File: config.mk
export PLATFORM = ihp-sg13g2
export DESIGN_NAME = fb_rd_scan
export DESIGN_NICKNAME = d
export VERILOG_FILES = /design/src/rtl/fb_pkg.sv /design/src/rtl/fb_pix_fifo.sv /design/src/rtl/fb_rd_scan.sv
export SDC_FILE = /design/constraint.sdc
export NUM_CORES = 1
export LEC_CHECK = 0
export ABC_AREA = 1
export BUFFER_PORTS_ARGS = -buffer_cell sg13g2_buf_2
export CORE_MARGIN = 20
export CORE_UTILIZATION = 63
export DETAILED_ROUTE_END_ITERATION = 10
export GPL_ROUTABILITY_DRIVEN = 0
export PLACE_DENSITY = 0.92
export SLEW_MARGIN = 20
export SYNTH_ARGS = -nofsm -noshare
export SYNTH_HDL_FRONTEND = slang
export SYNTH_SLANG_ARGS = --single-unit
File: constraint.sdc
create_clock -name clk -period 1.4 [get_ports clk]
set_input_delay 0.21 -clock clk [delete_from_list [all_inputs] [get_ports clk]]
set_output_delay 0.21 -clock clk [all_outputs]
set_load 0.02 [all_outputs]
File: src/rtl/fb_pkg.sv
`default_nettype none
// ============================================================================
// Module      : fb_pkg
// Description : Shared frame-buffer definitions: scan-controller state
//               encoding and the memory geometry defaults.
// Revision    : 1.0
// ============================================================================
package fb_pkg;

    localparam int FB_DATA_WIDTH = 16;
    localparam int FB_ADDR_WIDTH = 3;

    typedef enum logic [1:0] {
        IDLE  = 2'd0,
        RUN   = 2'd1,
        DRAIN = 2'd2
    } fb_state_t;

endpackage
`default_nettype wire

File: src/rtl/fb_pix_fifo.sv
`default_nettype none
// ============================================================================
// Module      : fb_pix_fifo
// Description : Show-ahead synchronous FIFO buffering returned pixel words.
// Revision    : 1.0
// ============================================================================
module fb_pix_fifo #(
    parameter int WIDTH = 17,
    parameter int DEPTH = 4
) (
    input  logic                   clk,
    input  logic                   reset,
    input  logic                   i_push,
    input  logic [WIDTH-1:0]       i_push_data,
    input  logic                   i_pop,
    output logic [WIDTH-1:0]       o_head,
    output logic                   o_empty,
    output logic [$clog2(DEPTH):0] o_count
);

    localparam int            c_aw    = $clog2(DEPTH);
    localparam logic [c_aw:0] c_depth = (c_aw + 1)'(DEPTH);

    logic [WIDTH-1:0] r_mem [DEPTH];
    logic [c_aw-1:0]  r_wr_ptr;
    logic [c_aw-1:0]  r_rd_ptr;
    logic [c_aw:0]    r_count;
    logic             w_push_ok;
    logic             w_pop_ok;

    assign w_push_ok = i_push && (r_count != c_depth);
    assign w_pop_ok  = i_pop  && (r_count != '0);

    always_ff @(posedge clk) begin
        if (!reset) begin
            r_wr_ptr <= '0;
            r_rd_ptr <= '0;
            r_count  <= '0;
        end else begin
            if (w_push_ok) begin
                r_wr_ptr <= r_wr_ptr + 1'b1;
            end
            if (w_pop_ok) begin
                r_rd_ptr <= r_rd_ptr + 1'b1;
            end
            case ({w_push_ok, w_pop_ok})
                2'b10:   r_count <= r_count + 1'b1;
                2'b01:   r_count <= r_count - 1'b1;
                default: r_count <= r_count;
            endcase
        end
    end

    // Storage needs no reset: the pointers alone define what is valid.
    always_ff @(posedge clk) begin
        if (w_push_ok) begin
            r_mem[r_wr_ptr] <= i_push_data;
        end
    end

    assign o_head  = r_mem[r_rd_ptr];
    assign o_empty = (r_count == '0);
    assign o_count = r_count;

endmodule
`default_nettype wire

File: src/rtl/fb_rd_scan.sv
`default_nettype none
// ============================================================================
// Module      : fb_rd_scan
// Description : Frame-buffer read scanner: sweeps the memory once per start
//               and streams the words out with valid/ready backpressure.
// Revision    : 1.0
// ============================================================================
module fb_rd_scan
    import fb_pkg::*;
#(
    parameter int DATA_WIDTH = FB_DATA_WIDTH,
    parameter int ADDR_WIDTH = FB_ADDR_WIDTH,
    parameter int FRAME_LEN  = 2**ADDR_WIDTH,
    parameter int FIFO_DEPTH = 4
) (
    input  logic                  clk,
    input  logic                  reset,
    input  logic                  start,
    output logic                  mem_rd_en,
    output logic [ADDR_WIDTH-1:0] mem_rd_addr,
    input  logic [DATA_WIDTH-1:0] mem_rd_data,
    output logic [DATA_WIDTH-1:0] pix_data,
    output logic                  pix_valid,
    input  logic                  pix_ready,
    output logic                  pix_last,
    output logic                  busy,
    output logic                  frame_done
);

    localparam int                    c_cnt_w     = $clog2(FIFO_DEPTH) + 1;
    localparam logic [ADDR_WIDTH-1:0] c_last_addr = ADDR_WIDTH'(FRAME_LEN - 1);
    localparam logic [c_cnt_w:0]      c_depth     = (c_cnt_w + 1)'(FIFO_DEPTH);
    localparam bit                    c_single    = (FRAME_LEN == 1);

    fb_state_t             r_state;
    fb_state_t             w_state_next;
    logic                  w_issue;
    logic [ADDR_WIDTH-1:0] w_issue_addr;
    logic                  r_last1;
    logic                  r_v2;
    logic                  r_last2;
    logic                  w_empty;
    logic [DATA_WIDTH:0]   w_head;
    logic [c_cnt_w-1:0]    w_count;
    logic [c_cnt_w:0]      w_load;
    logic                  w_credit_ok;
    logic                  w_pop;
    logic                  w_final_pop;

    // Every read already issued will land in the FIFO, so count it as used.
    assign w_load      = {1'b0, w_count} + (c_cnt_w + 1)'(mem_rd_en)
                       + (c_cnt_w + 1)'(r_v2);
    assign w_credit_ok = (w_load < c_depth);

    assign pix_valid   = ~w_empty;
    assign pix_data    = pix_valid ? w_head[DATA_WIDTH-1:0] : '0;
    assign pix_last    = pix_valid & w_head[DATA_WIDTH];
    assign busy        = (r_state != IDLE);
    assign w_pop       = pix_valid & pix_ready;
    assign w_final_pop = (r_state == DRAIN) && w_pop && pix_last;

    always_ff @(posedge clk) begin
        if (!reset) begin
            r_state <= IDLE;
        end else begin
            r_state <= w_state_next;
        end
    end

    // mem_rd_addr doubles as the sweep counter: it always holds the last
    // address issued, and loads 0 on the start edge.
    always_comb begin
        w_state_next = r_state;
        w_issue      = 1'b0;
        w_issue_addr = mem_rd_addr;
        case (r_state)
            IDLE: begin
                if (start) begin
                    w_state_next = RUN;
                    w_issue      = 1'b1;
                    w_issue_addr = '0;
                end
            end
            RUN: begin
                if (c_single) begin
                    w_state_next = DRAIN;
                end else if (w_credit_ok) begin
                    w_issue      = 1'b1;
                    w_issue_addr = mem_rd_addr + 1'b1;
                    if (w_issue_addr == c_last_addr) begin
                        w_state_next = DRAIN;
                    end
                end
            end
            DRAIN: begin
                if (w_final_pop) begin
                    w_state_next = IDLE;
                end
            end
            default: w_state_next = IDLE;
        endcase
    end

    always_ff @(posedge clk) begin
        if (!reset) begin
            mem_rd_en   <= 1'b0;
            mem_rd_addr <= '0;
            r_last1     <= 1'b0;
            r_v2        <= 1'b0;
            r_last2     <= 1'b0;
            frame_done  <= 1'b0;
        end else begin
            mem_rd_en <= w_issue;
            if (w_issue) begin
                mem_rd_addr <= w_issue_addr;
                r_last1     <= (w_issue_addr == c_last_addr);
            end
            r_v2       <= mem_rd_en;
            r_last2    <= r_last1;
            frame_done <= w_final_pop;
        end
    end

    fb_pix_fifo #(
        .WIDTH (DATA_WIDTH + 1),
        .DEPTH (FIFO_DEPTH)
    ) u_fifo (
        .clk         (clk),
        .reset       (reset),
        .i_push      (r_v2),
        .i_push_data ({r_last2, mem_rd_data}),
        .i_pop       (w_pop),
        .o_head      (w_head),
        .o_empty     (w_empty),
        .o_count     (w_count)
    );

endmodule
`default_nettype wire

* Word level (Yosys, flattened, before mapping)
Memories as Yosys holds them, arrays and structs flattened. A register that Yosys moved wholly into a read port is not among the register bits. Cells that the tools add are included.
Storage, ports and cells: memories 1, RAM bits 68, bits in latches 0, word-level logic and storage cells 60, register bits 17, bits in read-only memories 0, input port bits 20, output and inout bits 24
Cells by class: multiplexer cells 17, $lt $le $gt $ge 1, divide/modulo/power cells 0, multiply operators 0, bitwise operators 3, reduce and logical (&&, ||, !) cells 10, equal/unequal tests 11, $add $sub $neg 7, shift-type cells 0
Memories:
- u_fifo.r_mem | depth 4, width 17, rd ports 1, clocked after memory_dff 1, write ports 1, line fb_pix_fifo.sv:24 | logic [WIDTH-1:0] r_mem [DEPTH];
Operator list (number):
- two-way mux 16 bit | 1
- two-way mux 2 bit | 6
- case mux 3 bit (2 select lines) | 2
- != test 2 bit (second input constant) | 4
- adder 3 x 1 -> 3 bit (second input constant) | 2
- == test 3 bit (second input constant) | 2
- two-way mux 3 bit | 2
- case mux 2 bit (3 select lines) | 1
- adder 2 x 1 -> 2 bit (second input constant) | 2
- adder 3 x 1 -> 4 bit | 1
- adder 4 x 1 -> 4 bit | 1
- == test 2 x 1 -> 1 bit (second input constant) | 2
- == test 2 bit (second input constant) | 2
- logical AND 1 bit | 4
- < comparator 4 x 3 -> 1 bit (second input constant) | 1
- two-way mux 1 bit | 4
- AND reduction 4 bit | 1
- nonzero test 2 bit | 2
- logical NOT 3 bit | 1
- != test 3 bit (second input constant) | 1
- nonzero test 3 bit | 1
- subtractor 3 x 1 -> 3 bit (second input constant) | 1
- bitwise AND 1 bit | 2
- logical NOT 2 bit | 1
- 2 further kinds | 2

* Depth between registers and ports, before layout
Gate-level depths: netlist of run 1.
word-level depth 7, depth in mapped cells 9

* By module
From an unflattened synthesis of run 1, not the netlist that was laid out.
Unflattened totals: cells, all modules 482, area, all modules 7556.3 µm²
Modules (own cells, without submodules):
- fb_pix_fifo | instances 1, area an instance 6391.5 µm², seq. area each 3772.1 µm², cells an instance 394
- fb_rd_scan | instances 1, area an instance 1164.8 µm², seq. area each 489.9 µm², cells an instance 88

* Least setup slack after synthesis of run 1
Ideal clock, no wire load.
path kind reg-to-output, start point register u_fifo.r_count[0] (netlist: u_fifo.o_count[0]), end point output port pix_data[10], path buffers 1, stages on the path, launching flop included 6, arrival 904 ps, setup slack 286 ps, cell sequence dfrbpq_1 > nor2_2 > nand2_1 > inv_1 > buf_1 > a21oi_1
Between the ends: longest elaborated chain between the ends 2
Ends and longest elaborated chain:
- from (decl) | line fb_pix_fifo.sv:27 | logic [c_aw:0] r_count;
- from (signal assigned) | line fb_pix_fifo.sv:47 | 2'b10: r_count <= r_count + 1'b1;
- from (signal assigned) | line fb_pix_fifo.sv:48 | 2'b01: r_count <= r_count - 1'b1;
- from (signal assigned) | line fb_pix_fifo.sv:49 | default: r_count <= r_count;
- logical NOT 3 bit | line fb_pix_fifo.sv:62 | assign o_empty = (r_count == '0);
- two-way mux 16 bit | line fb_rd_scan.sv:56 | assign pix_data = pix_valid ? w_head[DATA_WIDTH-1:0] : '0;
- to (decl) | line fb_rd_scan.sv:22 | output logic [DATA_WIDTH-1:0] pix_data,
No other way between the ends.

==> results of run 1 <==
[cell type report]
cell class | count | area (µm²)
clock buffer | 17 | 392
clock inverter | 9 | 49.0
fill | 409 | 2060
inverter | 53 | 305
multi-input combinational | 318 | 2780
sequential | 87 | 4270
tie | 87 | 631
timing repair buffer | 91 | 1090
[metal layers]
metal	vias to the layer above	GRT usage, %	wire (µm)
Metal1	1917	-	-
Metal2	1861	25.5	8840
Metal3	238	12.0	6090
Metal4	0	0.313	1330
Metal5	-	0	0
[how the worst min path moves through the flow]
| stage | start | end | slack, ns | cells after the start |
|---|---|---|---|---|
| global route | reset | r_v2 | 0.03 | 3 |
| finish | reset | r_v2 | 0.06 | 3 |
| floorplan | r_last1 | r_last2 | 0.25 | 2 |
| detailed placement | r_last1 | r_last2 | 0.28 | 2 |
| CTS | reset | r_v2 | 0.04 | 3 |
| global placement | r_last1 | r_last2 | 0.26 | 2 |
[registers in the layout, indices dropped and copies added (netlist names), named ones only]
name and flops:
frame_done 1, u_fifo.o_count 3, r_last2 1, mem_rd_en 1, r_state 2, u_fifo.r_wr_ptr 2
mem_rd_addr 3, r_v2 1, u_fifo.r_rd_ptr 2, r_last1 1, u_fifo.r_mem 68
[cells by family after synthesis]
kind of cell / Yosys count / synth area share, %
AO/OA/AOI/OAI: 132 / 15.8
flip-flops: 87 / 55.9
XOR/XNOR: 3 / 0.571
other: 1 / 0.0952
buffers and inverters: 79 / 8.00
AND/OR/NAND/NOR: 183 / 19.6
[cells in the final DEF (no fill, tap or decap), types with 5 or more instances in the layout]
master    count
a21oi_1      36
buf_8        29
o21ai_1      88
inv_1        59
a21oi_2       8
nand3_1      28
nand2_2       5
nor2_1       11
tiehi        87
buf_1        19
dfrbpq_2      5
buf_4         8
buf_2        50
nor3_1        6
dfrbpq_1     82
nand2_1      90
nand2b_1     35
[worst reg2reg max path, stage delays in order, from the launching register on]
cell      delay [ns]
dfrbpq_2        0.23
nor2_2          0.07
nand2_2         0.05
nand2_2         0.11
inv_1           0.10
nand3_1         0.30
buf_1           0.22
o21ai_1         0.14
[timing repair]
item | 4_1_cts | 5_1_grt
setup buffers | 0 | 8
pin swaps | 0 | 11
setup endpoints to repair | 17 | 21
gates cloned | 0 | 0
gates resized for setup | 20 | 37
[cell usage after synthesis, drive strengths merged]
cell type	n
a21oi	44
and3	1
buf	26
dfrbpq	87
inv	53
nand2	95
nand2b	35
nand3	28
nand3b	1
nor2	13
nor2b	3
nor3	6
nor4	1
o21ai	88
tiehi	1
xnor2	3
[power by group]
group          internal (mW)  switching (mW)  total, mW
Clock                  0.882           0.645       1.53
Sequential              3.83           0.189       4.02
Combinational          0.733           0.892       1.62
==> impl_metrics.tcl, run 1 <==
set metrics [dict create \
    clock-sinks 87 \
    crit_fanout 6 \
    viasPerCell 6.07 \
    hpwlAfterDp_um 10600 \
    grt.overflow.total 0 \
    grt_pass1_vias 3521 \
    violations "fanout limit" \
    synth_seq_cells 87 \
    cts_hold_buf 0 \
    worst_r2r_path_depth 7 \
    synth_top_area_share_pct 55.9 \
    fanout_violations 1 \
    num_vias 4016 \
    status "complete, but fails checks" \
    path_depth 7 \
    crit_type "flop to output pin" \
    hold_class "primary input to flop" \
    ant_nets 0 \
    period_needed_ns 1.39 \
    place_ws_ns 0.0635 \
    regToRegEndpoint "u_fifo.r_mem[0][14]" \
    slew_violations 0 \
    drc 0 \
    cp_top_family "buffers and inverters" \
    path_cells "inv_4 -> buf_8 -> buf_16 -> a21oi_1 -> o21ai_1 -> a21oi_1 -> buf_2" \
    syn_inst 485 \
    worst_path_largest_cell_delay_ns 0.23 \
    die_h_um 150 \
    worstSetupEndpointType "output pin" \
    grt_use_total_pct 9.03 \
    place_area_mm2 0.00868 \
    clkTransAtPathRegs_ns 0.04 \
    finalSetupViolCount 0 \
    n_tap_cell 0 \
    drt_pass1_iterations 4 \
    worst-path-buf-inv 4 \
    worst_hold_slack_ns 0.0577 \
    ir_drop_v 0.0172 \
    worst_path_max_delay_cell "dfrbpq_2" \
    antenna_found_initial 0 \
    final_core_util_pct 82.2 \
    finalHoldViolCount 0 \
    die_w_um 150 \
    p_leak_nw 210 \
    avgSynthCellArea_um2 15.7 \
    clockBufferDepth 2 \
    synth_area_leaders "dfrbpq_1 56%, o21ai_1 10%, nand2_1 8.7%, a21oi_1 5.1%, nand2b_1 4.2%" \
    boundaryPins 44 \
    initialDrtViolationCount 343 \
    yosysUniqueCellTypes 22 \
    routedWlPerCell_um 24.6 \
    grt_pass1_wl_um 22600 \
    drt-total-wl_um 16300 \
    syn-cell-area_mm2 0.00762 \
    grt_max_degree 17 \
    yosysWarnings 1 \
    tritoncts "built" \
    path_common_cell "a21oi_1" \
    yosys.area.top_type "dfrbpq_1" \
    dieArea_mm2 0.0225 \
    worstPathArrival_ns 1.18 \
    power.density_mw_per_mm2 753 \
    finClkSkew_ns 0.00612 \
    root_buffer "buf_4" \
    worst_slew_margin_rel_pct 85.4 \
    row_count 28 \
    area_delta_synth_final_pct 25.0 \
    maxCapViolations 0 \
    htreeDepth 4 \
    dp.cells 628 \
    core_area_mm2 0.0116 \
    drive_gt1_share_pct 16.9 \
    fin_tns_setup_ns 0 \
    final_area_mm2 0.00952 \
    fmax_ghz 0.717 \
    cts_made_buffers 17 \
    cp-start-kind "flop" \
    clock_latency_ns 0.34 \
    r2r_setup_slack_ns 0.04 \
    instances_no_fill 662 \
    rsz0062_at_grt "true" \
    r2r-start "u_fifo.o_count[0]" \
    post-route-period-util_pct 99.6 \
    yosysSeqAreaShare_pct 55.9 \
    setup_slack_ns 0.00585 \
    num_antenna_cells 0 \
    power_mw 7.17 \
    initial_core_util_pct 65.8 \
    endpoint "pix_data[4]" \
    worst_pin_slew_ns 0.366 \
    required_ns 1.19 \
    io_buffers 43 \
    nets 675 \
]
Note: power is estimated with default switching activity, not from simulation.
==> inputs of run 2 (changes only) <==
CORE_UTILIZATION = 35   (was 63)
CTS_BUF_LIST = sg13g2_buf_4 sg13g2_buf_8 sg13g2_buf_16   (was unset)
HOLD_SLACK_MARGIN = 0.03   (was unset)
PLACE_DENSITY = 0.58   (was 0.92)
==> run 2 against run 1 <==
The run still ends with fanout limit unresolved. Sequential power fell by 1%. Setup slack improved by 0.085 ns. Sequential share of layout area barely moved. Core utilization fell by 37 points. Total power rose by 8.9%. Critical path depth fell by 1. Clock skew fell by 0.0011 ns. Highest routed layer unchanged. Register-to-register slack improved by 0.09 ns. Count of clock-buffer cells in the layout did not move.
==> impl_metrics.tcl, run 2 (synthesized netlist as in run 1, its figures left out) <==
set metrics [dict create \
    worst_path_max_delay_cell "dfrbpq_1" \
    cp-start-kind "flop" \
    cts_made_buffers 17 \
    drt-total-wl_um 13300 \
    drive_gt1_share_pct 14.4 \
    initial_core_util_pct 36.0 \
    rsz0062_at_grt "false" \
    nets 668 \
    crit_type "flop to output pin" \
    power.density_mw_per_mm2 820 \
    num_antenna_cells 0 \
    ant_nets 0 \
    violations "fanout limit" \
    maxCapViolations 0 \
    n_fill_cell 1304 \
    routedWlPerCell_um 20.3 \
    p_leak_nw 781 \
    core_area_mm2 0.0212 \
    final_common_cell "nand2_1" \
    hold_path_end "r_v2" \
    die_h_um 188 \
    htreeDepth 4 \
    finalSetupViolCount 0 \
    ir_drop_v 0.00814 \
    area_delta_synth_final_pct 24.9 \
    fin_tns_setup_ns 0 \
    worstSetupEndpointType "output pin" \
    boundaryPins 44 \
    n_tap_cell 0 \
    die_w_um 188 \
    drc 0 \
    largest_register_ffs 68 \
    grt_pass1_vias 3553 \
    dieArea_mm2 0.0352 \
    status "complete, but fails checks" \
    tritoncts "built" \
    hold_class "primary input to flop" \
    period_needed_ns 1.31 \
    worst_path_largest_cell_delay_ns 0.23 \
    holdCritStartpoint "reset" \
    viasPerCell 5.25 \
    grt.overflow.total 0 \
    initialDrtViolationCount 154 \
    fanout_violations 1 \
    finalHoldViolCount 0 \
    most-common-layout-cells "90 x nand2_1, 88 x o21ai_1, 87 x tiehi, 85 x dfrbpq_1, 59 x inv_1" \
    num_vias 3438 \
    worst_pin_slew_ns 0.231 \
    io_buffers 43 \
    power_mw 7.81 \
    row_count 38 \
    root_buffer "buf_8" \
    crit_fanout 7 \
    worstPathArrival_ns 1.10 \
    clkTransAtPathRegs_ns 0.03 \
    r2r-start "u_fifo.o_count[0]" \
    slew_violations 0 \
    hpwlAfterDp_um 10200 \
    regToRegEndpoint "u_fifo.r_mem[2][0]" \
    clockBufferDepth 2 \
    worst_r2r_path_depth 8 \
    clock-sinks 87 \
    regMostFlops "u_fifo.r_mem" \
    worst_slew_margin_rel_pct 90.8 \
    min_path_cells 3 \
    path_cells "nor2_2 -> nand2_2 -> inv_4 -> buf_2 -> a21oi_1 -> buf_2" \
    finClkSkew_ns 0.00502 \
    fmax_ghz 0.764 \
    r2r_setup_slack_ns 0.13 \
    grt_use_total_pct 5.30 \
    path_common_cell "buf_2" \
    grt_max_degree 17 \
    post-route-period-util_pct 93.5 \
    required_ns 1.19 \
    antenna_found_initial 0 \
    grt_pass1_wl_um 21200 \
    clock_latency_ns 0.30 \
    drt_pass1_iterations 4 \
]
[run 2: cell count changes in the layout (fill, tap and decap cells not counted), sizes merged]
cell	change
buf	-7
[run 2: final cells by class]
class	count	area, µm²	area share, %
tie cells	87	631	6.63
inverters	53	305	3.20
clock buffers	17	749	7.87
flip-flops and latches	87	4270	44.8
clock inverters	9	49.0	0.515
multi-input cells	318	2760	28.9
repair buffers	84	764	8.02
[run 2: worst max-delay path by stage]
stage,to,slack (ns),cells after the start,start
2_1_floorplan,pix_data[10],0.29,5,u_fifo.o_count[0]
3_3_place_gp,u_fifo.r_mem[0][0],0.15,8,u_fifo.o_count[0]
3_5_place_dp,u_fifo.r_mem[0][0],0.11,8,u_fifo.o_count[0]
4_1_cts,pix_data[10],0.001,7,flop
5_1_grt,pix_data[10],0.0003,6,u_fifo.o_count[2]
6_report,pix_data[6],0.09,6,u_fifo.o_count[0]
[run 2: repair_timing]
item                       4_1_cts  5_1_grt
pin swaps                        0        1
setup endpoints to repair       16       21
gates resized for setup         12       13
hold buffers                     0        0
setup buffers                    0        0
[run 2: through the flow]
step / hold WS, ns / std cells / area, µm² / setup slack (ns) / utilization, %
CTS: 0.0931 / 655 / 9460 / 0.00115 / 44.7
detailed placement: 0.256 / 629 / 8630 / 0.108 / 40.8
floorplan: 0.245 / 571 / 8240 / 0.286 / -
finish: 0.100 / 655 / 9520 / 0.0905 / 45.0
global placement: 0.254 / 629 / 8630 / 0.152 / 40.8
global route: 0.104 / 655 / 9520 / 0.000264 / 45.0
[run 2: worst max-delay path, delay by kind of cell, from the launching register on]
family	cells	cell delay (ns)
AO/OA/AOI/OAI	1	0.06
AND/OR/NAND/NOR	2	0.21
flip-flops	1	0.23
buffers and inverters	3	0.29
[run 2: power breakdown]
| part | internal (mW) | switching [mW] |
|---|---|---|
| clock network | 1.73 | 0.783 |
| registers | 3.83 | 0.152 |
| logic | 0.555 | 0.762 |
| total | 6.11 | 1.70 |
[run 2: metal layers]
layer,routed length [µm],vias up,GRT usage [%]
Metal1,-,1897,-
Metal2,7190,1513,12.8
Metal3,5940,28,8.78
Metal4,168,0,0.0126
Metal5,0,-,0
==> inputs of run 3 (changes only) <==
HOLD_SLACK_MARGIN = 0.12   (was 0.03)
REMOVE_ABC_BUFFERS = 1   (was unset)
==> run 3 against run 2 <==
The flow still finishes with violations (fanout limit). Global-route usage hardly changed. First-iteration DRC count is 32% lower. Core utilization is 0.48 points higher. Die area stayed put. Final cell count is 0.46% higher. Sequential share of layout area is 0.47 points lower. Design area is 1.1% higher. Hold slack better by 0.047 ns. Clock power hardly changed. Via count is 0.67% lower. Critical path type unchanged. Critical endpoint is now pix_data[8]. Largest cell class unchanged.
==> impl_metrics.tcl, run 3 (synthesized netlist as in run 1, its figures left out) <==
set metrics [dict create \
    final_common_cell "nand2_1" \
    p_leak_nw 778 \
    row_count 38 \
    regToRegEndpoint "u_fifo.r_mem[3][10]" \
    crit_fanout 8 \
    status "complete, but fails checks" \
    io_buffers 43 \
    grt_use_total_pct 5.29 \
    dieArea_mm2 0.0352 \
    viasPerCell 5.19 \
    grt_pass1_wl_um 21600 \
    place_area_mm2 0.00870 \
    clkTransAtPathRegs_ns 0.03 \
    hpwlAfterDp_um 10100 \
    cp-start-kind "flop" \
    worstPathArrival_ns 1.11 \
    worst_slew_margin_rel_pct 90.2 \
    grt_pass1_vias 3514 \
    rsz0062_at_grt "false" \
    violations "fanout limit" \
    hold_class "primary input to flop" \
    antenna_found_initial 0 \
    grt.overflow.total 0 \
    cts_made_buffers 17 \
    required_ns 1.19 \
    num_vias 3415 \
    worst_pin_slew_ns 0.245 \
    final_area_mm2 0.00962 \
    nets 671 \
    ant_nets 0 \
    period_needed_ns 1.32 \
    root_buffer "buf_8" \
    drc 0 \
    power_mw 7.88 \
    r2r-start "u_fifo.o_count[1]" \
    clock_latency_ns 0.30 \
    clockBufferDepth 2 \
    clock-sinks 87 \
    finalHoldViolCount 0 \
    num_antenna_cells 0 \
    drt_pass1_iterations 4 \
    die_w_um 188 \
    most-common-layout-cells "90 x nand2_1, 88 x o21ai_1, 87 x tiehi, 85 x dfrbpq_1, 59 x inv_1" \
    crit_type "flop to output pin" \
    post-route-period-util_pct 94.3 \
    slew_violations 0 \
    endpoint "pix_data[8]" \
    maxCapViolations 0 \
    initialDrtViolationCount 104 \
    power.density_mw_per_mm2 819 \
    routedWlPerCell_um 20.3 \
    grt_max_degree 17 \
    htreeDepth 4 \
    regMostFlops "u_fifo.r_mem" \
    post-cts-setup-buffer-count 0 \
    n_tap_cell 0 \
    boundaryPins 44 \
    ir_drop_v 0.00847 \
    initial_core_util_pct 36.0 \
    drive_gt1_share_pct 15.2 \
    finClkSkew_ns 0.00785 \
    area_delta_synth_final_pct 26.3 \
    drt-total-wl_um 13300 \
    die_h_um 188 \
    fmax_ghz 0.758 \
    worst_r2r_path_depth 8 \
    largest_register_ffs 68 \
    r2r_setup_slack_ns 0.16 \
    final_core_util_pct 45.5 \
    tritoncts "built" \
    fanout_violations 1 \
    finalSetupViolCount 0 \
    core_area_mm2 0.0212 \
    fin_tns_setup_ns 0 \
    worstSetupEndpointType "output pin" \
    startpoint "u_fifo.o_count[1]" \
]
-- run 3: how the worst min path moves through the flow --
stage,end,cells after the start,slack (ns),startpoint
final,u_fifo.r_mem[3][11],3,0.15,mem_rd_data[11]
after detailed placement,r_last2,2,0.26,r_last1
after global routing,u_fifo.r_mem[3][5],3,0.15,mem_rd_data[5]
after global placement,r_last2,2,0.26,r_last1
after floorplan,r_last2,2,0.25,r_last1
after CTS,u_fifo.r_mem[3][11],3,0.13,mem_rd_data[11]
-- run 3: critical path: stages (launching register included) --
cell      delay, ns
dfrbpq_1       0.22
nor2_2         0.12
nand2_2        0.10
inv_4          0.09
buf_2          0.13
a21oi_1        0.05
buf_2          0.11
-- run 3: layout make-up --
class	instances	area, µm²
clock inverters	9	49.0
multi-input cells	318	2770
inverters	53	305
tie cells	87	631
repair buffers	87	849
flip-flops and latches	87	4270
clock buffers	17	749
fillers	1287	11500
-- run 3: stage by stage --
stage	std cells	worst slack, ns	hold slack (ns)
floorplan	545	-0.124	0.245
global placement	631	0.211	0.256
detailed placement	631	0.136	0.259
CTS	658	0.00265	0.133
global route	658	0.000856	0.149
finish	658	0.0802	0.148
-- run 3: where the power goes --
group	switching [mW]	internal (mW)
clock	0.787	1.73
sequential	0.155	3.83
combinational	0.782	0.598
-- run 3: layer usage --
layer	wire length (µm)	track usage [%]	vias to the layer above	share of wire (%)
Metal1	-	-	1898	-
Metal2	7370	13.1	1490	55
Metal3	5890	8.53	27	44
Metal4	87	0	0	0.65
Metal5	0	0	-	0
-- run 3: timing repair --
item,CTS,global route
endpoints found under the hold margin,4,0
pin swaps,0,2
hold buffers,1,0
gates resized for setup,8,18
endpoints found under the setup margin,17,20
